The PDK used here is ASAP7 with modified .lib files: the timing, capacitance and power values were changed, while the .lef, .gds and wire RC files are unchanged. All results below are for the modified .lib, and differ from what the original PDK gives.

`src/rtl/wb_regfile.sv`:
```
// Register file with write-back bypass and a per-register pending-write scoreboard.
// Reads, busy and err are combinational; regs and busy update on the rising edge.
module wb_regfile #(
  parameter int W = 16,
  parameter int N = 8,
  parameter int S = 3
) (
  input  logic         clk,
  input  logic         rst,
  input  logic [W-1:0] writeData,
  input  logic [S-1:0] writeRegSel,
  input  logic         write,
  input  logic [S-1:0] read1RegSel,
  input  logic [S-1:0] read2RegSel,
  input  logic [S-1:0] issueRegSel,
  input  logic         issue,
  output logic [W-1:0] read1Data,
  output logic [W-1:0] read2Data,
  output logic         read1Busy,
  output logic         read2Busy,
  output logic         err
);

  logic [W-1:0] regs_q [N];
  logic [W-1:0] regs_d [N];
  logic [N-1:0] busy_q;
  logic [N-1:0] busy_d;

  logic hit1;
  logic hit2;
  logic hit_issue;

  assign hit1      = write && (writeRegSel == read1RegSel);
  assign hit2      = write && (writeRegSel == read2RegSel);
  assign hit_issue = write && (writeRegSel == issueRegSel);

  always_comb begin
    regs_d = regs_q;
    busy_d = busy_q;
    if (write) begin
      regs_d[writeRegSel] = writeData;
    end
    // A new producer supersedes the completing one, so set wins over clear.
    for (int r = 0; r < N; r++) begin
      if (issue && (issueRegSel == S'(r))) begin
        busy_d[r] = 1'b1;
      end else if (write && (writeRegSel == S'(r))) begin
        busy_d[r] = 1'b0;
      end
    end
  end

  always_ff @(posedge clk) begin
    if (rst) begin
      for (int r = 0; r < N; r++) begin
        regs_q[r] <= '0;
      end
      busy_q <= '0;
    end else begin
      regs_q <= regs_d;
      busy_q <= busy_d;
    end
  end

  always_comb begin
    read1Data = '0;
    read2Data = '0;
    read1Busy = 1'b0;
    read2Busy = 1'b0;
    err       = 1'b0;
    if (!rst) begin
      read1Data = hit1 ? writeData : regs_q[read1RegSel];
      read2Data = hit2 ? writeData : regs_q[read2RegSel];
      // The completing producer's register reads as ready, with bypassed data.
      read1Busy = busy_q[read1RegSel] && !hit1;
      read2Busy = busy_q[read2RegSel] && !hit2;
      err       = issue && busy_q[issueRegSel] && !hit_issue;
    end
  end

endmodule

```
`config.mk`:
```
export PLATFORM = asap7
export DESIGN_NAME = wb_regfile
export DESIGN_NICKNAME = d
export VERILOG_FILES = /design/src/rtl/wb_regfile.sv
export SDC_FILE = /design/constraint.sdc
export NUM_CORES = 1
export LEC_CHECK = 0
export ABC_AREA = 0
export BUFFER_PORTS_ARGS = -buffer_cell BUFx2_ASAP7_75t_R
export CAP_MARGIN = 10
export CELL_PAD_IN_SITES_DETAIL_PLACEMENT = 1
export CELL_PAD_IN_SITES_GLOBAL_PLACEMENT = 1
export CORE_MARGIN = 2.5
export CORE_UTILIZATION = 48
export CORNER = TC
export CTS_CLUSTER_SIZE = 40
export DETAILED_ROUTE_END_ITERATION = 6
export PLACE_DENSITY = 0.81
export SLEW_MARGIN = 20
export SYNTH_ARGS = -nofsm -noshare
export SYNTH_HDL_FRONTEND = slang
export SYNTH_SLANG_ARGS = --single-unit
export TC_NLDM_LIB_FILES = /design/modified/asap7sc7p5t_AO_RVT_TT_nldm_211120.lib /design/modified/asap7sc7p5t_INVBUF_RVT_TT_nldm_220122.lib /design/modified/asap7sc7p5t_OA_RVT_TT_nldm_211120.lib /design/modified/asap7sc7p5t_SIMPLE_RVT_TT_nldm_211120.lib /design/modified/asap7sc7p5t_SEQ_RVT_TT_nldm_220123.lib
```
`constraint.sdc`:
```
# times in ps, capacitances in fF
create_clock -name clk -period 280 [get_ports clk]
set_clock_uncertainty 5 [all_clocks]
set_input_delay 28 -clock clk [delete_from_list [all_inputs] [get_ports clk]]
set_output_delay 28 -clock clk [all_outputs]
set_load 0.5 [all_outputs]
```
`asap7_excerpts/config.mk`:
```
# Some lines of asap7/config.mk
# The design's config.mk overrides what is set with ?=.
export DONT_USE_CELLS          = *x1p*_ASAP7* *xp*_ASAP7*
export DONT_USE_CELLS          += SDF* ICG*
export IO_PLACER_H             ?= M4
export IO_PLACER_V             ?= M5
export MIN_ROUTING_LAYER       ?= M2
export MIN_CLK_ROUTING_LAYER   ?= M4
export MAX_ROUTING_LAYER       ?= M7
```
`asap7_excerpts/tech.lef`:
```
# Some lines of asap7/lef/asap7_tech_1x_201209.lef
LAYER M2
  TYPE ROUTING ;
  DIRECTION HORIZONTAL ;
  WIDTH 0.018 ;
  PITCH 0.045 0.036 ;
END M2
LAYER M3
  TYPE ROUTING ;
  DIRECTION VERTICAL ;
  PITCH 0.036 ;
  WIDTH 0.018 ;
END M3
LAYER M4
  TYPE ROUTING ;
  DIRECTION HORIZONTAL ;
  PITCH 0.048 ;
  WIDTH 0.024 ;
END M4
LAYER M5
  TYPE ROUTING ;
  DIRECTION VERTICAL ;
  PITCH 0.048 ;
  WIDTH 0.024 ;
END M5
LAYER M6
  TYPE ROUTING ;
  DIRECTION HORIZONTAL ;
  PITCH 0.064 ;
  WIDTH 0.032 ;
END M6
LAYER M7
  TYPE ROUTING ;
  DIRECTION VERTICAL ;
  PITCH 0.064 ;
  WIDTH 0.032 ;
  TYPE ROUTING ;
  DIRECTION VERTICAL ;
END M7
# Some lines of asap7/lef/asap7sc7p5t_28_R_1x_220121a.lef
SITE asap7sc7p5t
  CLASS CORE ;
  SIZE 0.054 BY 0.270 ;
END asap7sc7p5t
```
`asap7_excerpts/setRC.tcl`:
```
# Some lines of asap7/setRC.tcl
# Resistance in kohm and capacitance in fF, per um of wire. Final timing uses extracted values instead.
set_layer_rc -layer M2 -resistance 4.62311E-02 -capacitance 1.84542E-01
set_layer_rc -layer M3 -resistance 3.63251E-02 -capacitance 1.53955E-01
set_layer_rc -layer M4 -resistance 2.03083E-02 -capacitance 1.89434E-01
set_layer_rc -layer M5 -resistance 1.93005E-02 -capacitance 1.71593E-01
set_layer_rc -layer M6 -resistance 1.18619E-02 -capacitance 1.76146E-01
set_layer_rc -layer M7 -resistance 1.25311E-02 -capacitance 1.47030E-01
set_wire_rc -signal -resistance 3.23151E-02 -capacitance 1.73323E-01
set_wire_rc -clock -resistance 5.13971E-02 -capacitance 1.44549E-01
```
`asap7_excerpts/modified/cells.lib`:
```
/* modified .lib (not the original values) */
/* An excerpt, not the whole library; the values are the modified ones that the flow read. Cells:
   for some kinds of gate, the type with the most total area after synthesis (run 1). Some cells of
   the worst setup path after synthesis (run 1) are included. Delay tables are given for some arcs
   of that path, cut to the rows and columns near its slews and loads. Where several tables fit an
   arc's edges, the slowest sets its delay; tables that set no delay on this path are left out. The
   other tables are samples, cut to their first index points. All files have the units and
   conditions of the first. Everything else is left out. */
/* /design/modified/asap7sc7p5t_AO_RVT_TT_nldm_211120.lib (modified) */
library (asap7sc7p5t_AO_RVT_TT_nldm_211120) {
  delay_model : table_lookup;
  capacitive_load_unit (1,ff);
  leakage_power_unit : "1pW";
  time_unit : "1ps";
  voltage_unit : "1V";
  nom_voltage : 0.7;
  lu_table_template (delay_template_7x7_x1) {
    variable_1 : input_net_transition;
    variable_2 : total_output_net_capacitance;
  }
  cell (AO32x1_ASAP7_75t_R) {
    area : 0.11664;
    leakage_power () {
      value : 123.706;
    }
    pin (Y) {
      direction : output;
      function : "(A1 * A2 * A3) + (B1 * B2)";
      max_capacitance : 46.08;
      timing () {
        related_pin : "A1";
        timing_sense : positive_unate;
        timing_type : combinational;
        when : "(A2 * A3 * B1 * !B2)";
        cell_fall (delay_template_7x7_x1) {
          index_1 ("5, 10");
          index_2 ("0.72, 1.44");
          values ( \
            "26.97, 30.3879", \
            "28.2116, 31.6122" \
          );
        }
      }
    }
    pin (A1) {
      direction : input;
      capacitance : 0.457183;
    }
    pin (A2) {
      direction : input;
      capacitance : 0.379354;
    }
    pin (A3) {
      direction : input;
      capacitance : 0.423448;
    }
    pin (B1) {
      direction : input;
      capacitance : 0.403176;
    }
    pin (B2) {
      direction : input;
      capacitance : 0.365031;
    }
  }
}
/* /design/modified/asap7sc7p5t_INVBUF_RVT_TT_nldm_220122.lib (modified) */
library (asap7sc7p5t_INVBUF_RVT_TT_nldm_211120) {
  lu_table_template (delay_template_7x7_x1) {
    variable_1 : input_net_transition;
    variable_2 : total_output_net_capacitance;
  }
  cell (BUFx2_ASAP7_75t_R) {
    area : 0.0729;
    leakage_power () {
      value : 145.976;
    }
    pin (Y) {
      direction : output;
      function : "A";
      max_capacitance : 92.16;
    }
    pin (A) {
      direction : input;
      capacitance : 0.486194;
    }
  }
  cell (BUFx3_ASAP7_75t_R) {
    area : 0.08748;
    pin (Y) {
      direction : output;
      function : "A";
      max_capacitance : 92.16;
      timing () {
        related_pin : "A";
        timing_sense : positive_unate;
        timing_type : combinational;
        cell_fall (delay_template_7x7_x1) {
          index_1 ("5, 10, 20");
          index_2 ("1.44, 2.88, 5.76");
          values ( \
            "12.3132, 13.9614, 16.7428", \
            "13.5663, 15.2191, 17.9995", \
            "16.2966, 17.9349, 20.6999" \
          );
        }
      }
    }
    pin (A) {
      direction : input;
      capacitance : 0.572927;
    }
  }
  cell (BUFx4f_ASAP7_75t_R) {
    area : 0.11664;
    pin (Y) {
      direction : output;
      function : "A";
      max_capacitance : 184.32;
      timing () {
        related_pin : "A";
        timing_sense : positive_unate;
        timing_type : combinational;
        cell_fall (delay_template_7x7_x1) {
          index_1 ("5, 10, 20");
          index_2 ("2.88, 5.76, 11.52, 23.04");
          values ( \
            "12.9931, 15.2347, 19.0816, 26.2542", \
            "14.3325, 16.5013, 20.3646, 27.5362", \
            "16.9763, 19.1962, 23.0499, 30.1867" \
          );
        }
      }
    }
    pin (A) {
      direction : input;
      capacitance : 0.913813;
    }
  }
  cell (BUFx6f_ASAP7_75t_R) {
    area : 0.1458;
    pin (Y) {
      direction : output;
      function : "A";
      max_capacitance : 184.32;
      timing () {
        related_pin : "A";
        timing_sense : positive_unate;
        timing_type : combinational;
        cell_fall (delay_template_7x7_x1) {
          index_1 ("10, 20, 40");
          index_2 ("2.88, 5.76");
          values ( \
            "13.0875, 14.7528", \
            "15.7327, 17.3744", \
            "20.1825, 21.9057" \
          );
        }
      }
    }
    pin (A) {
      direction : input;
      capacitance : 1.09461;
    }
  }
  cell (INVx1_ASAP7_75t_R) {
    area : 0.04374;
    leakage_power () {
      value : 54.7399;
    }
    pin (Y) {
      direction : output;
      function : "!A";
      max_capacitance : 46.08;
      timing () {
        related_pin : "A";
        timing_sense : negative_unate;
        timing_type : combinational;
        cell_rise (delay_template_7x7_x1) {
          index_1 ("5, 10, 20");
          index_2 ("0.72, 1.44");
          values ( \
            "6.00922, 8.56189", \
            "7.56844, 10.1058", \
            "10.0861, 13.2837" \
          );
        }
      }
    }
    pin (A) {
      direction : input;
      capacitance : 0.756312;
    }
  }
}
/* /design/modified/asap7sc7p5t_OA_RVT_TT_nldm_211120.lib (modified) */
library (asap7sc7p5t_OA_RVT_TT_nldm_211120) {
  lu_table_template (delay_template_7x7_x1) {
    variable_1 : input_net_transition;
    variable_2 : total_output_net_capacitance;
  }
  power_lut_template (power_template_7x7_x1) {
    variable_1 : input_transition_time;
    variable_2 : total_output_net_capacitance;
  }
  cell (OA211x2_ASAP7_75t_R) {
    area : 0.11664;
    leakage_power () {
      value : 110.912;
    }
    pin (Y) {
      direction : output;
      function : "(A1 * B * C) + (A2 * B * C)";
      max_capacitance : 92.16;
      timing () {
        related_pin : "A1";
        timing_sense : positive_unate;
        timing_type : combinational;
        cell_rise (delay_template_7x7_x1) {
          index_1 ("5, 10");
          index_2 ("1.44, 2.88");
          values ( \
            "29.4356, 34.1201", \
            "31.0122, 35.7026" \
          );
        }
      }
      internal_power () {
        related_pin : "C";
        when : "(!A1 * A2 * B)";
        rise_power (power_template_7x7_x1) {
          index_1 ("5, 10");
          index_2 ("1.44, 2.88, 5.76");
          values ( \
            "0.197047, 0.20352, 0.211789", \
            "0.194983, 0.201601, 0.210439" \
          );
        }
      }
    }
    pin (A1) {
      direction : input;
      capacitance : 0.566187;
    }
    pin (A2) {
      direction : input;
      capacitance : 0.599613;
    }
    pin (B) {
      direction : input;
      capacitance : 0.456822;
    }
    pin (C) {
      direction : input;
      capacitance : 0.469167;
    }
  }
}
/* /design/modified/asap7sc7p5t_SIMPLE_RVT_TT_nldm_211120.lib (modified) */
library (asap7sc7p5t_SIMPLE_RVT_TT_nldm_211120) {
  lu_table_template (delay_template_7x7_x1) {
    variable_1 : input_net_transition;
    variable_2 : total_output_net_capacitance;
  }
  power_lut_template (power_template_7x7_x1) {
    variable_1 : input_transition_time;
    variable_2 : total_output_net_capacitance;
  }
  cell (AND2x2_ASAP7_75t_R) {
    area : 0.08748;
    leakage_power () {
      value : 133.31;
    }
    pin (Y) {
      direction : output;
      function : "(A * B)";
      max_capacitance : 92.16;
    }
    pin (A) {
      direction : input;
      capacitance : 0.497826;
    }
    pin (B) {
      direction : input;
      capacitance : 0.542112;
    }
  }
  cell (AND4x2_ASAP7_75t_R) {
    area : 0.11664;
    pin (Y) {
      direction : output;
      function : "(A * B * C * D)";
      max_capacitance : 92.16;
      timing () {
        related_pin : "C";
        timing_sense : positive_unate;
        timing_type : combinational;
        cell_rise (delay_template_7x7_x1) {
          index_1 ("5, 10");
          index_2 ("1.44, 2.88");
          values ( \
            "34.667, 39.3156", \
            "35.7291, 40.3624" \
          );
        }
      }
    }
    pin (A) {
      direction : input;
      capacitance : 0.611925;
    }
    pin (B) {
      direction : input;
      capacitance : 0.56769;
    }
    pin (C) {
      direction : input;
      capacitance : 0.565143;
    }
    pin (D) {
      direction : input;
      capacitance : 0.58279;
    }
  }
  cell (NAND2x1_ASAP7_75t_R) {
    area : 0.08748;
    leakage_power () {
      value : 97.622;
    }
    pin (Y) {
      direction : output;
      function : "(!A) + (!B)";
      max_capacitance : 46.08;
      timing () {
        related_pin : "A";
        timing_sense : negative_unate;
        timing_type : combinational;
        cell_rise (delay_template_7x7_x1) {
          index_1 ("5, 10");
          index_2 ("0.72, 1.44, 2.88");
          values ( \
            "12.7638, 16.4098, 23.521", \
            "14.8738, 18.6394, 25.7269" \
          );
        }
      }
      internal_power () {
        related_pin : "B";
        rise_power (power_template_7x7_x1) {
          index_1 ("5, 10, 20");
          index_2 ("0.72, 1.44");
          values ( \
            "0.131849, 0.137093", \
            "0.126662, 0.130771", \
            "0.12153, 0.124657" \
          );
        }
      }
    }
    pin (A) {
      direction : input;
      capacitance : 1.0991;
    }
    pin (B) {
      direction : input;
      capacitance : 1.09927;
    }
  }
  cell (NOR2x2_ASAP7_75t_R) {
    area : 0.1458;
    leakage_power () {
      value : 187.104;
    }
    pin (Y) {
      direction : output;
      function : "(!A * !B)";
      max_capacitance : 92.16;
      timing () {
        related_pin : "B";
        timing_sense : negative_unate;
        timing_type : combinational;
        cell_fall (delay_template_7x7_x1) {
          index_1 ("20, 40");
          index_2 ("2.88, 5.76, 11.52");
          values ( \
            "15.2439, 20.4169, 30.0269", \
            "20.1363, 26.8697, 37.3396" \
          );
        }
      }
    }
    pin (A) {
      direction : input;
      capacitance : 1.6991;
    }
    pin (B) {
      direction : input;
      capacitance : 1.80473;
    }
  }
  cell (OR3x1_ASAP7_75t_R) {
    area : 0.08748;
    leakage_power () {
      value : 119.532;
    }
    pin (Y) {
      direction : output;
      function : "(A) + (B) + (C)";
      max_capacitance : 46.08;
      timing () {
        related_pin : "A";
        timing_sense : positive_unate;
        timing_type : combinational;
        cell_rise (delay_template_7x7_x1) {
          index_1 ("5, 10");
          index_2 ("0.72, 1.44");
          values ( \
            "9.71243, 11.9464", \
            "10.9357, 13.1655" \
          );
        }
      }
    }
    pin (A) {
      direction : input;
      capacitance : 0.603339;
    }
    pin (B) {
      direction : input;
      capacitance : 0.564123;
    }
    pin (C) {
      direction : input;
      capacitance : 0.564415;
    }
  }
  cell (XNOR2x2_ASAP7_75t_R) {
    area : 0.16038;
    leakage_power () {
      value : 137.191;
    }
    pin (Y) {
      direction : output;
      function : "(A * B) + (!A * !B)";
      max_capacitance : 92.16;
      timing () {
        related_pin : "A";
        timing_sense : negative_unate;
        timing_type : combinational;
        when : "!B";
        cell_rise (delay_template_7x7_x1) {
          index_1 ("5, 10, 20");
          index_2 ("1.44, 2.88, 5.76");
          values ( \
            "25.4617, 28.3815, 33.664", \
            "26.6429, 29.555, 34.8532", \
            "28.8726, 31.7816, 37.072" \
          );
        }
      }
    }
    pin (A) {
      direction : input;
      capacitance : 1.27418;
    }
    pin (B) {
      direction : input;
      capacitance : 1.23186;
    }
  }
}
/* /design/modified/asap7sc7p5t_SEQ_RVT_TT_nldm_220123.lib (modified) */
library (asap7sc7p5t_SEQ_RVT_TT_nldm_220123) {
  lu_table_template (delay_template_7x7) {
    variable_1 : input_net_transition;
    variable_2 : total_output_net_capacitance;
  }
  power_lut_template (passive_power_template_7x1) {
    variable_1 : input_transition_time;
  }
  cell (DFFHQNx1_ASAP7_75t_R) {
    area : 0.2916;
    leakage_power () {
      value : 222.845;
    }
    pin (QN) {
      direction : output;
      function : "IQN";
      max_capacitance : 46.08;
      timing () {
        related_pin : "CLK";
        timing_sense : non_unate;
        timing_type : rising_edge;
        cell_rise (delay_template_7x7) {
          index_1 ("5, 10, 20");
          index_2 ("0.72, 1.44");
          values ( \
            "43.6036, 48.1354", \
            "45.2085, 49.7454", \
            "48.2387, 52.7769" \
          );
        }
      }
    }
    pin (CLK) {
      direction : input;
      capacitance : 0.450999;
      internal_power () {
        when : "(!D * !QN)";
        fall_power (passive_power_template_7x1) {
          index_1 ("5, 10, 20");
          values ( \
            "0.464808, 0.462028, 0.45725" \
          );
        }
      }
    }
    pin (D) {
      direction : input;
      capacitance : 0.530881;
    }
    ff (IQN,IQNN) {
      clocked_on : "CLK";
      next_state : "!D";
    }
  }
}
```
# results with the modified .lib
=== Word-level counts from Yosys, hierarchy flattened ===
Index checks and enable logic that the tools add are counted.

* Output and inout port bits: 35
* Input port bits: 32
* Word-level logic and storage cells: 118
* Register bits after elaboration: 136

* Multiplexer cells: 38
* Reductions and logical operators: 37
* $lt $le $gt $ge: 7
* Equality and inequality tests: 17
* Bitwise gates (word level): 3

{| class="wikitable"
|+ Operators with widths
! kind !! count
|-
| $mux W16 || 9
|-
| $bwmux W128 || 1
|-
| $bmux W16 S3 || 2
|-
| $demux W16 S3 || 1
|-
| $eq A3 B3 Y1 const B || 8
|-
| $logic_and A1 B1 Y1 || 24
|-
| $mux W1 || 22
|-
| $reduce_bool A2 Y1 || 8
|-
| $eq A3 B2 Y1 const B || 4
|-
| $ge A4 B4 Y1 const B || 3
|-
| $lt A3 B4 Y1 const B || 3
|-
| $not A3 Y4 || 3
|-
| $bmux W1 S3 || 3
|-
| $eq A3 B3 Y1 || 3
|-
| $eq A3 B1 Y1 const B || 2
|-
| $logic_not A3 Y1 || 2
|-
| $lt A4 B1 Y1 const B || 1
|-
| $logic_not A1 Y1 || 3
|}

=== Logic depth before layout (Yosys ltp) ===
Gate-level depths: netlist (run 1).

* Word-level depth: 6
* Depth in mapped cells: 8
* Gate-level depth less buffers: 4

=== Worst setup path after synthesis (run 1) ===
Ideal clock, no wire load.

* Kind: input port to output port
* Start point: input port writeRegSel[2]
* End point: output port read2Data[0]
* Path slack: 63.2 ps
* Data arrival time: 183.8 ps
* Cell stages on the path: 7
* Required time: 247.0 ps
* Buffers on the path: 3
* Cell sequence: BUFx4f XNOR2x2 AND4x2 NOR2x2 BUFx6f AO32x1 BUFx3

* Longest elaborated chain between the ends: 4

{| class="wikitable"
|+ RTL lines
! element !! line !! source
|-
| start, declared || 11 || <nowiki>input logic [S-1:0] writeRegSel,</nowiki>
|-
| $eq A3 B3 Y1 || 34 || <nowiki>assign hit2 = write && (writeRegSel == read2RegSel);</nowiki>
|-
| $logic_and A1 B1 Y1 || 34 ||
|-
| $mux W16 || 73 || <nowiki>read2Data = hit2 ? writeData : regs_q[read2RegSel];</nowiki>
|-
| $mux W16 || 71 || <nowiki>if (!rst) begin</nowiki>
|-
| end, declared || 18 || <nowiki>output logic [W-1:0] read2Data,</nowiki>
|}

Every way passes these cells.

=== Final worst setup path (run 1) ===
* Start point: register busy_q[7]
* End point: output port err

* Longest elaborated chain between the ends: 5

{| class="wikitable"
|+ RTL lines
! element !! line !! source
|-
| start, declared || 26 || <nowiki>logic [N-1:0] busy_q;</nowiki>
|-
| start signal, assigned || 61 || <nowiki>busy_q <= busy_d;</nowiki>
|-
| $bmux W1 S3 || 77 || <nowiki>err = issue && busy_q[issueRegSel] && !hit_issue;</nowiki>
|-
| $mux W1 (implied by the code) || 77 ||
|-
| $logic_and A1 B1 Y1 (2 in series) || 77 ||
|-
| $mux W1 || 71 ||
|-
| end, declared || 21 || <nowiki>output logic err</nowiki>
|}

Every way passes these cells. The select of a mux whose other input is x is not followed.

=== Use of the excerpt's cells after synthesis (run 1) ===
{| class="wikitable"
|+ Cells by type
! cell type !! count !! area (um^2)
|-
| DFFHQNx1 || 136 || 39.658
|-
| OA211x2 || 269 || 31.376
|-
| NAND2x1 || 270 || 23.620
|-
| BUFx2 || 97 || 7.071
|-
| OR3x1 || 74 || 6.474
|-
| INVx1 || 116 || 5.074
|-
| AO32x1 || 37 || 4.316
|-
| BUFx3 || 35 || 3.062
|-
| BUFx6f || 11 || 1.604
|-
| BUFx4f || 9 || 1.050
|-
| XNOR2x2 || 6 || 0.962
|-
| AND2x2 || 10 || 0.875
|-
| NOR2x2 || 2 || 0.292
|-
| AND4x2 || 2 || 0.233
|-
| types not in the excerpt (8) || 22 || 3.076
|-
| total || 1096 || 128.741
|}

=== Cell delays on the worst setup path before layout (run 1) ===
Ideal clock, no wire load.

* Kind: input port to output port
* Arrival at the input port: 28.0 ps

{| class="wikitable"
|+ Arc by arc
! cell type !! arc !! edge in and out !! slew at the input (ps) !! fanout !! load capacitance (fF) !! arc delay (ps) !! arrival at the output (ps)
|-
| BUFx4f || A -> Y || fall -> fall || 0.0 || 9 || 7.82 || 15.3 || 43.3
|-
| XNOR2x2 || A -> Y || fall -> rise || 13.1 || 1 || 0.57 || 25.6 || 68.9
|-
| AND4x2 || C -> Y || rise -> rise || 7.8 || 2 || 2.82 || 39.7 || 108.6
|-
| NOR2x2 || B -> Y || rise -> fall || 22.8 || 8 || 4.29 || 18.6 || 127.2
|-
| BUFx6f || A -> Y || fall -> fall || 20.7 || 10 || 4.72 || 16.9 || 144.1
|-
| AO32x1 || A1 -> Y || fall -> fall || 7.6 || 1 || 0.57 || 26.9 || 171.0
|-
| BUFx3 || A -> Y || fall -> fall || 11.1 || 1 || 0.50 || 12.8 || 183.8
|}

* Data arrival time: 183.8 ps
* Required time: 247.0 ps
* Path slack: 63.2 ps

# results with the modified .lib
==> flow_summary.ini, run 1 <==
[floorplan]
die_w_um = 21.4
fp-row-count = 59
ios = 67
fp.dieH_um = 21.4
design.core.area_um2 = 260
dieArea_um2 = 457
start_util_pct = 49.6

[global_route]
grtUsageTotal_pct = 9.44
grt_pass1_wl_mm = 5.49
grt.overflow.total = 0
grt_pass1_vias = 9792
grt_max_degree = 114

[detailed_routing]
vias_per_cell = 8.24
m2_length_mm = 1.31
first_pass_iters = 4
wl_mm = 3.70
wl_m4_um = 491
wl_per_cell_um = 2.81
postRouteAntennaNets = 0
vias = 10843
drc = 0
wl_m3_mm = 1.84
first_iter_violations = 290

[worst_setup_path]
reg2reg_slack_ps = 127
crit_family = compound AO/OA/AOI/OAI gates
crit_chain = NAND2x1 > OA211x2 > OA21x2 > OA211x2 > BUFx3
reg2reg_to = regs_q[6]$_SDFFE_PP0P_
crit_start = busy_q[7]$_SDFFE_PP0P_
path_buf_inv = 1
slowest_delay_ps = 55
r2r_cells = 4
critPathLaunchType = register
critical_path_depth = 5
worst_ep_arrival_time_ps = 254
cp_slowest_cell = DFFHQNx1
cpMostUsedCell = OA211x2
crit_fanout = 2
worstPathRequired_ps = 247
crit_type = register to primary output
end_kind = primary output
rr_startpoint = regs_q[6]$_SDFFE_PP0P_

[job]
drv_cap = 0

[sta]
finalHoldViolCount = 0
worst_pin_slew_ps = 199
min_period_ps = 287
rsz0062_at_grt = yes
maxSlewHeadroom_pct = 37.7
finalWorstSetupSlack_ps = -6.79
maxClockFrequency_ghz = 3.49
setup_viol = 18
tns_ps = -44.6
finalCritPeriodShare_pct = 102
maxSlewViolCount = 0
holdWs_ps = 4.21

[cells_and_area]
antennaDiodeCount = 0
drive_gt1_share_pct = 46.3
area_growth_pct = 12.4
multi_input_area_um2 = 70.2
fin_nets = 1217
seq_area_um2 = 39.7
nFillCells = 1897

[clock_network]
cts_hold_buf = 0
cts_root_buf = BUFx4
cts_buffers = 17
cts_buffer_depth = 2
clk_pin_slew_ps = 12
clock_sinks = 136
tritoncts = built
htreeDepth = 4
clk_latency_ps = 64

[hold_path]
hold_depth = 2
hp-start = writeData[2]
holdCritPathClass = primary input to register
hold_end = regs_q[114]$_SDFFE_PP0P_

[run_status]
violations = negative setup slack
status = complete, but fails checks

[synth]
syn_nets = 1128
syn_area_um2 = 129
yosysSeqAreaShare_pct = 30.8
ys_warn_count = 1
avgSynthCellArea_um2 = 0.117
syn_inst = 1096
synth_cell_types = 22
ys_ff_latch = 136

[power_and_ir_drop]
clockPowerShare_pct = 40.0
p_leak_nw = 139
internal_power_mw = 0.900
switchingPower_mw = 0.429
combPwrFrac_pct = 21.4
p_sw_share_pct = 32.3
pwr-share-seq_pct = 38.6
vdd_drop_max_mv = 5.73
power_per_cell_area_nw_per_um2 = 9190

[placement]
dp.final_hpwl_mm = 2.23
port_buffers = 66
place_congestion = 0.556
stage by stage:
stage | util [%] | std cells | area [um^2] | total power [mW] | worst slack (ps)
floorplan | - | 1096 | 129 | 0.750 | 63.2
global placement | 48.9 | 1159 | 127 | 0.779 | 24.9
detailed placement | 48.9 | 1159 | 127 | 0.780 | 25.6
CTS | 54.6 | 1289 | 142 | 1.32 | -2.94
global route | 55.7 | 1316 | 145 | 1.36 | -14.1
finish | 55.7 | 1316 | 145 | 1.33 | -6.79
state kept, by name, summed over array words and instances (netlist names):
register / flops
regs_q: 128
busy_q: 8
power groups by stage:
stage	logic [mW]	registers, mW	clock network (mW)
global placement	0.248	0.530	0
detailed placement	0.250	0.530	0
CTS	0.274	0.514	0.529
global route	0.297	0.514	0.548
floorplan	0.222	0.528	0
finish	0.284	0.514	0.531
routing by layer:
layer	part of all wire, %	GRT usage [%]	up-vias
M7	0	0	-
M6	0	0	0
M1	-	-	3951
M4	13	3.39	53
M2	35	21.2	6075
M5	1.4	1.54	2
M3	50	19.5	762
placed cells by master, fill, tap and decap left out:
| master | instances |
|---|---|
| OR4x1 | 3 |
| BUFx16f | 6 |
| NAND2x1 | 270 |
| AND2x2 | 10 |
| AND3x1 | 2 |
| NOR2x2 | 2 |
| INVx4 | 2 |
| BUFx4f | 4 |
| BUFx6f | 14 |
| AO21x1 | 3 |
| INVx3 | 2 |
| BUFx2 | 32 |
| AO32x1 | 37 |
| BUFx10 | 16 |
| AND4x1 | 3 |
| OR3x1 | 74 |
| INVx1 | 115 |
| AND2x4 | 2 |
| BUFx3 | 181 |
| XOR2x2 | 3 |
| OA21x2 | 2 |
| DFFHQNx1 | 136 |
| AND4x2 | 2 |
| BUFx4 | 1 |
| XNOR2x2 | 6 |
| OA211x2 | 269 |
| INVx2 | 1 |
kinds of logic after synthesis:
kind of cell              Yosys count  share of synthesized area, %
and+or+nand+nor                   368                          25.3
buffers and inverters             272                          14.7
DFF                               136                          30.8
AOI/OAI and AO/OA                 311                          28.1
xor gates and xnor gates            9                          1.12
final cells by class:
cell class                 instances  area share, %
timing repair buffer             226           13.9
sequential                       136           27.4
multi-input combinational        688           48.5
inverter                         116           3.52
clock inverter                     4          0.222
tap                              118           2.38
clock buffer                      28           4.03
how the worst max path moves through the flow:
stage / end / slack [ps]
after floorplan: read2Data[0] / 63
after global placement: read2Data[2] / 25
after detailed placement: read2Data[11] / 26
after CTS: err / -3
after global routing: err / -14
final: err / -7
timing repair:
item	4_1_cts	5_1_grt
gates resized for setup	11	22
setup buffers	98	27
setup endpoints to repair	32	35
pin swaps	69	92
Yosys cell counts (all sizes together):
cell | n | area, um^2
AO21 | 3 | 0.262
AO32 | 37 | 4.32
INV | 116 | 5.07
DFFHQN | 136 | 39.7
OR3 | 74 | 6.47
OR4 | 3 | 0.306
BUF | 156 | 13.8
NAND2 | 270 | 23.6
AND2 | 12 | 1.17
AND4 | 5 | 0.539
OA211 | 269 | 31.4
AND3 | 2 | 0.175
XNOR2 | 6 | 0.962
NOR2 | 2 | 0.292
XOR2 | 3 | 0.481
OA21 | 2 | 0.204
(Power assumes the default switching activity.)
==> inputs of run 2 (changes only) <==
Settings changed: CORE_UTILIZATION 48 to 52, PLACE_DENSITY 0.81 to 0.87.
Clock period 280 ps to 350 ps, I/O delays scaled along.
# results with the modified .lib
==> flow_summary.ini, run 2 (synthesis gave the netlist of run 1 again) <==
[run_status]
status = complete, no violations

[sta]
setup_viol = 0
maxSlewHeadroom_pct = 54.7
rsz0062_at_grt = no
finalHoldViolCount = 0
maxClockFrequency_ghz = 3.28
maxSlewViolCount = 0
worst_pin_slew_ps = 145
min_period_ps = 305
tns_ps = 0
holdWs_ps = 16.3
finalCritPeriodShare_pct = 87.1

[detailed_routing]
drc = 0
vias = 10185
wl_per_cell_um = 2.83
wl_mm = 3.37
vias_per_cell = 8.56
first_pass_iters = 4
postRouteAntennaNets = 0
first_iter_violations = 341

[worst_setup_path]
reg2reg_to = regs_q[76]$_SDFFE_PP0P_
slowest_delay_ps = 65
cpMostUsedCell = OA211x2
worstPathRequired_ps = 310
crit_type = register to primary output
r2r_cells = 2
critical_path_depth = 5
reg2reg_slack_ps = 212
crit_fanout = 4
critPathLaunchType = register
path_buf_inv = 1
crit_chain = NAND2x1 > OA211x2 > OA21x2 > OA211x2 > BUFx2
rr_startpoint = regs_q[76]$_SDFFE_PP0P_
crit_family = compound AO/OA/AOI/OAI gates
cp_slowest_cell = DFFHQNx1
end_kind = primary output
worst_ep_arrival_time_ps = 265

[clock_network]
cts_setup_buffers = 0
clock_sinks = 136
cts_resized = 0
cts_root_buf = BUFx4
htreeDepth = 4
cts_buffer_depth = 2
cts_hold_buf = 0
cts_buffers = 17
tritoncts = built
clk_pin_slew_ps = 13
clk_latency_ps = 59

[power_and_ir_drop]
finalPower_mw = 0.994
combPwrFrac_pct = 20.3
switchingPower_mw = 0.336
power_per_cell_area_nw_per_um2 = 7510
clockPowerShare_pct = 37.9
internal_power_mw = 0.658
p_sw_share_pct = 33.8
p_leak_nw = 111
pwr-share-seq_pct = 41.8
vdd_drop_max_mv = 3.04

[floorplan]
dieArea_um2 = 430
ios = 67
fp.dieH_um = 20.7
fp-row-count = 57
die_w_um = 20.7
design.core.area_um2 = 241
start_util_pct = 53.4

[global_route]
grt_pass1_wl_mm = 4.99
grt_max_degree = 81
grt_pass1_vias = 8988
grtUsageTotal_pct = 9.05
grt.overflow.total = 0

[hold_path]
hold_depth = 2
hold_end = regs_q[49]$_SDFFE_PP0P_
holdCritPathClass = primary input to register
hp-start = writeData[1]

[cells_and_area]
layout_common_cells = NAND2x1 (270), OA211x2 (269), DFFHQNx1 (136)
reg_top3 = regs_q (128), busy_q (8)
drive_gt1_share_pct = 40.2
postLayoutCellArea_um2 = 132
fin_nets = 1095
largest_register_ffs = 128
layout_commonest_cell = NAND2x1
area_growth_pct = 2.75
final_cells = 1190
largest_register = regs_q
antennaDiodeCount = 0

[job]
drv_cap = 0

[placement]
place_congestion = 0.564
dp.final_hpwl_mm = 2.19
place_area_um2 = 127
port_buffers = 66
place_inst = 1158
-- run 2: changes by cell type in the layout (fill, tap and decap cells not counted) --
cell | previous run | this run
BUFx16f | 6 | 3
BUFx2 | 32 | 64
BUFx3 | 181 | 29
BUFx4f | 4 | 0
BUFx6f | 14 | 11
INVx2 | 1 | 4
INVx3 | 2 | 4
INVx4 | 2 | 5
-- run 2: how the worst max path moves through the flow --
stage	from	end
after detailed placement	read2RegSel[1]	read2Data[7]
after floorplan	writeRegSel[2]	read2Data[0]
after global placement	read2RegSel[1]	read2Data[7]
after global routing	busy_q[7]$_SDFFE_PP0P_	err
final	busy_q[7]$_SDFFE_PP0P_	err
after CTS	busy_q[7]$_SDFFE_PP0P_	err
-- run 2: layout make-up --
type / instances / area (um^2)
clock buffers: 20 / 4.33
clock inverters: 12 / 0.904
fillers: 1732 / 109
inverters: 116 / 5.09
multi-input cells: 688 / 70.2
flip-flops and latches: 136 / 39.7
well taps: 114 / 3.32
repair buffers: 104 / 8.81
-- run 2: metrics by stage --
| step | setup WS (ps) | utilization [%] |
|---|---|---|
| 5_1_grt | 36.3 | 54.9 |
| 2_1_floorplan | 119 | - |
| 3_5_place_dp | 65.3 | 52.7 |
| 6_report | 45.0 | 54.9 |
| 3_3_place_gp | 67.1 | 52.7 |
| 4_1_cts | 42.9 | 54.9 |
-- run 2: power groups by stage --
| stage | sequential, mW | combinational (mW) | clock, mW |
|---|---|---|---|
| after floorplan | 0.422 | 0.178 | 0 |
| after detailed placement | 0.424 | 0.199 | 0 |
| after global routing | 0.416 | 0.211 | 0.393 |
| after CTS | 0.416 | 0.200 | 0.378 |
| after global placement | 0.424 | 0.197 | 0 |
| final | 0.416 | 0.202 | 0.376 |
-- run 2: layer usage --
layer  GRT usage, %  wire length [um]
M7                0                 0
M6                0                 0
M5             1.68                69
M4             3.30               457
M3             17.9              1620
M2             21.0              1220
-- run 2: worst register-to-register path: cells and delay by family, from the launching register on --
family	cells	stage delay, ps
AOI/OAI and AO/OA	1	33
DFF	1	63
and+or+nand+nor	1	26
==> inputs of run 3 (changes only) <==
Settings changed: CORE_UTILIZATION 52 to 44, HOLD_SLACK_MARGIN from default to 6.0, PLACE_DENSITY 0.87 to 0.89.
Clock period 350 ps to 244 ps, I/O delays scaled along.
# results with the modified .lib
==> flow_summary.ini, run 3 (synthesis gave the netlist of run 1 again) <==
[run_status]
status = complete, but fails checks
violations = negative setup slack

[floorplan]
start_util_pct = 45.1
fp-row-count = 62
fp.dieH_um = 22.1
die_w_um = 22.1
ios = 67
dieArea_um2 = 489
design.core.area_um2 = 286

[power_and_ir_drop]
finalPower_mw = 1.45
clockPowerShare_pct = 35.3
p_leak_nw = 145
pwr-share-seq_pct = 40.7
p_sw_share_pct = 34.7
combPwrFrac_pct = 24.0
power_per_cell_area_nw_per_um2 = 9710
internal_power_mw = 0.943
switchingPower_mw = 0.502
vdd_drop_max_mv = 4.10

[worst_setup_path]
critPathLaunchType = register
end_kind = primary output
rr_startpoint = regs_q[67]$_SDFFE_PP0P_
crit_fanout = 3
crit_type = register to primary output
crit_start = regs_q[70]$_SDFFE_PP0P_
worstPathRequired_ps = 215
worst_ep_arrival_time_ps = 254

[detailed_routing]
vias = 11293
wl_m3_mm = 2.04
wl_m4_um = 541
vias_per_cell = 8.18
first_iter_violations = 294
first_pass_iters = 4
postRouteAntennaNets = 0
wl_mm = 3.93
drc = 0
wl_per_cell_um = 2.85
m2_length_mm = 1.29

[placement]
port_buffers = 66
dp.final_hpwl_mm = 2.23
place_congestion = 0.553
place_area_um2 = 130

[sta]
maxSlewHeadroom_pct = 72.0
finalHoldViolCount = 0
finalWorstSetupSlack_ps = -39.5
min_period_ps = 283
worst_pin_slew_ps = 89.7
maxSlewViolCount = 0
rsz0062_at_grt = yes
tns_ps = -1094
holdWs_ps = 8.33
finalCritPeriodShare_pct = 116
maxClockFrequency_ghz = 3.53
setup_viol = 35

[clock_network]
htreeDepth = 4
cts_buffers = 17
clk_latency_ps = 59
clk_pin_slew_ps = 12
cts_buffer_depth = 2
tritoncts = built
cts_root_buf = BUFx4
clock_sinks = 136

[global_route]
grt_max_degree = 37
grt_pass1_wl_mm = 5.77
grt.overflow.total = 0
grt_pass1_vias = 10489
grtUsageTotal_pct = 9.36

[hold_path]
hp-start = rst
holdCritPathClass = primary input to register

[cells_and_area]
fin_nets = 1275
fin_util_pct = 52.1
seq_area_um2 = 39.7
layout_common_cells = NAND2x1 (269), OA211x2 (269), BUFx3 (215)
largest_register = regs_q
antennaDiodeCount = 0
multi_input_area_um2 = 70.2
drive_gt1_share_pct = 49.0
largest_register_ffs = 128
postLayoutCellArea_um2 = 149
nFillCells = 2026
reg_top3 = regs_q (128), busy_q (8)
area_growth_pct = 15.7

[job]
drv_cap = 0
run 3: final timing paths:
kind	end	slack (ps)	cells after the start
hold / removal	busy_q[6]$_SDFFE_PP0P_	8	3
hold reg to reg	busy_q[0]$_SDFFE_PP0P_	79	3
setup / recovery	read2Data[6]	-39	5
setup reg to reg	regs_q[67]$_SDFFE_PP0P_	90	4
run 3: layout make-up:
| type | instances | share of cell area (%) |
|---|---|---|
| Multi-Input combinational cell | 688 | 47.2 |
| Sequential cell | 136 | 26.6 |
| Timing Repair Buffer | 284 | 17.2 |
| Inverter | 116 | 3.43 |
| Clock buffer | 19 | 2.53 |
| Tap cell | 124 | 2.43 |
| Clock inverter | 13 | 0.666 |
run 3: metrics by stage:
stage	setup WS (ps)	cells
detailed placement	4.02	1192
global route	-45.6	1380
global placement	6.33	1192
floorplan	34.4	1096
finish	-39.5	1380
CTS	-39.6	1367
run 3: power by group through the flow:
stage	combinational, mW	sequential (mW)	clock, mW
after floorplan	0.255	0.606	0
after global placement	0.291	0.608	0
after detailed placement	0.296	0.608	0
after CTS	0.336	0.589	0.507
after global routing	0.360	0.589	0.535
final	0.347	0.588	0.511
run 3: what timing repair did:
item | 4_1_cts | 5_1_grt
hold buffers | 16 | 0
hold endpoints to repair | 114 | 0
resized for setup | 35 | 2
setup endpoints to repair | 35 | 35
pin swaps | 149 | 60
setup buffers | 127 | 13
run 3: critical path, stage by stage, from the launching register on:
cell and delay [ps]:
DFFHQNx1 61, NAND2x1 17, OA211x2 44, OR3x1 21, AO32x1 36, BUFx3 15
run 3: layer usage:
metal	share of wire, %	vias to the layer above	GRT usage [%]
M2	33	6288	20.3
M7	0	-	0
M1	-	4067	-
M4	14	52	2.94
M5	1.4	0	1.54
M3	52	886	20.2
M6	0	0	0
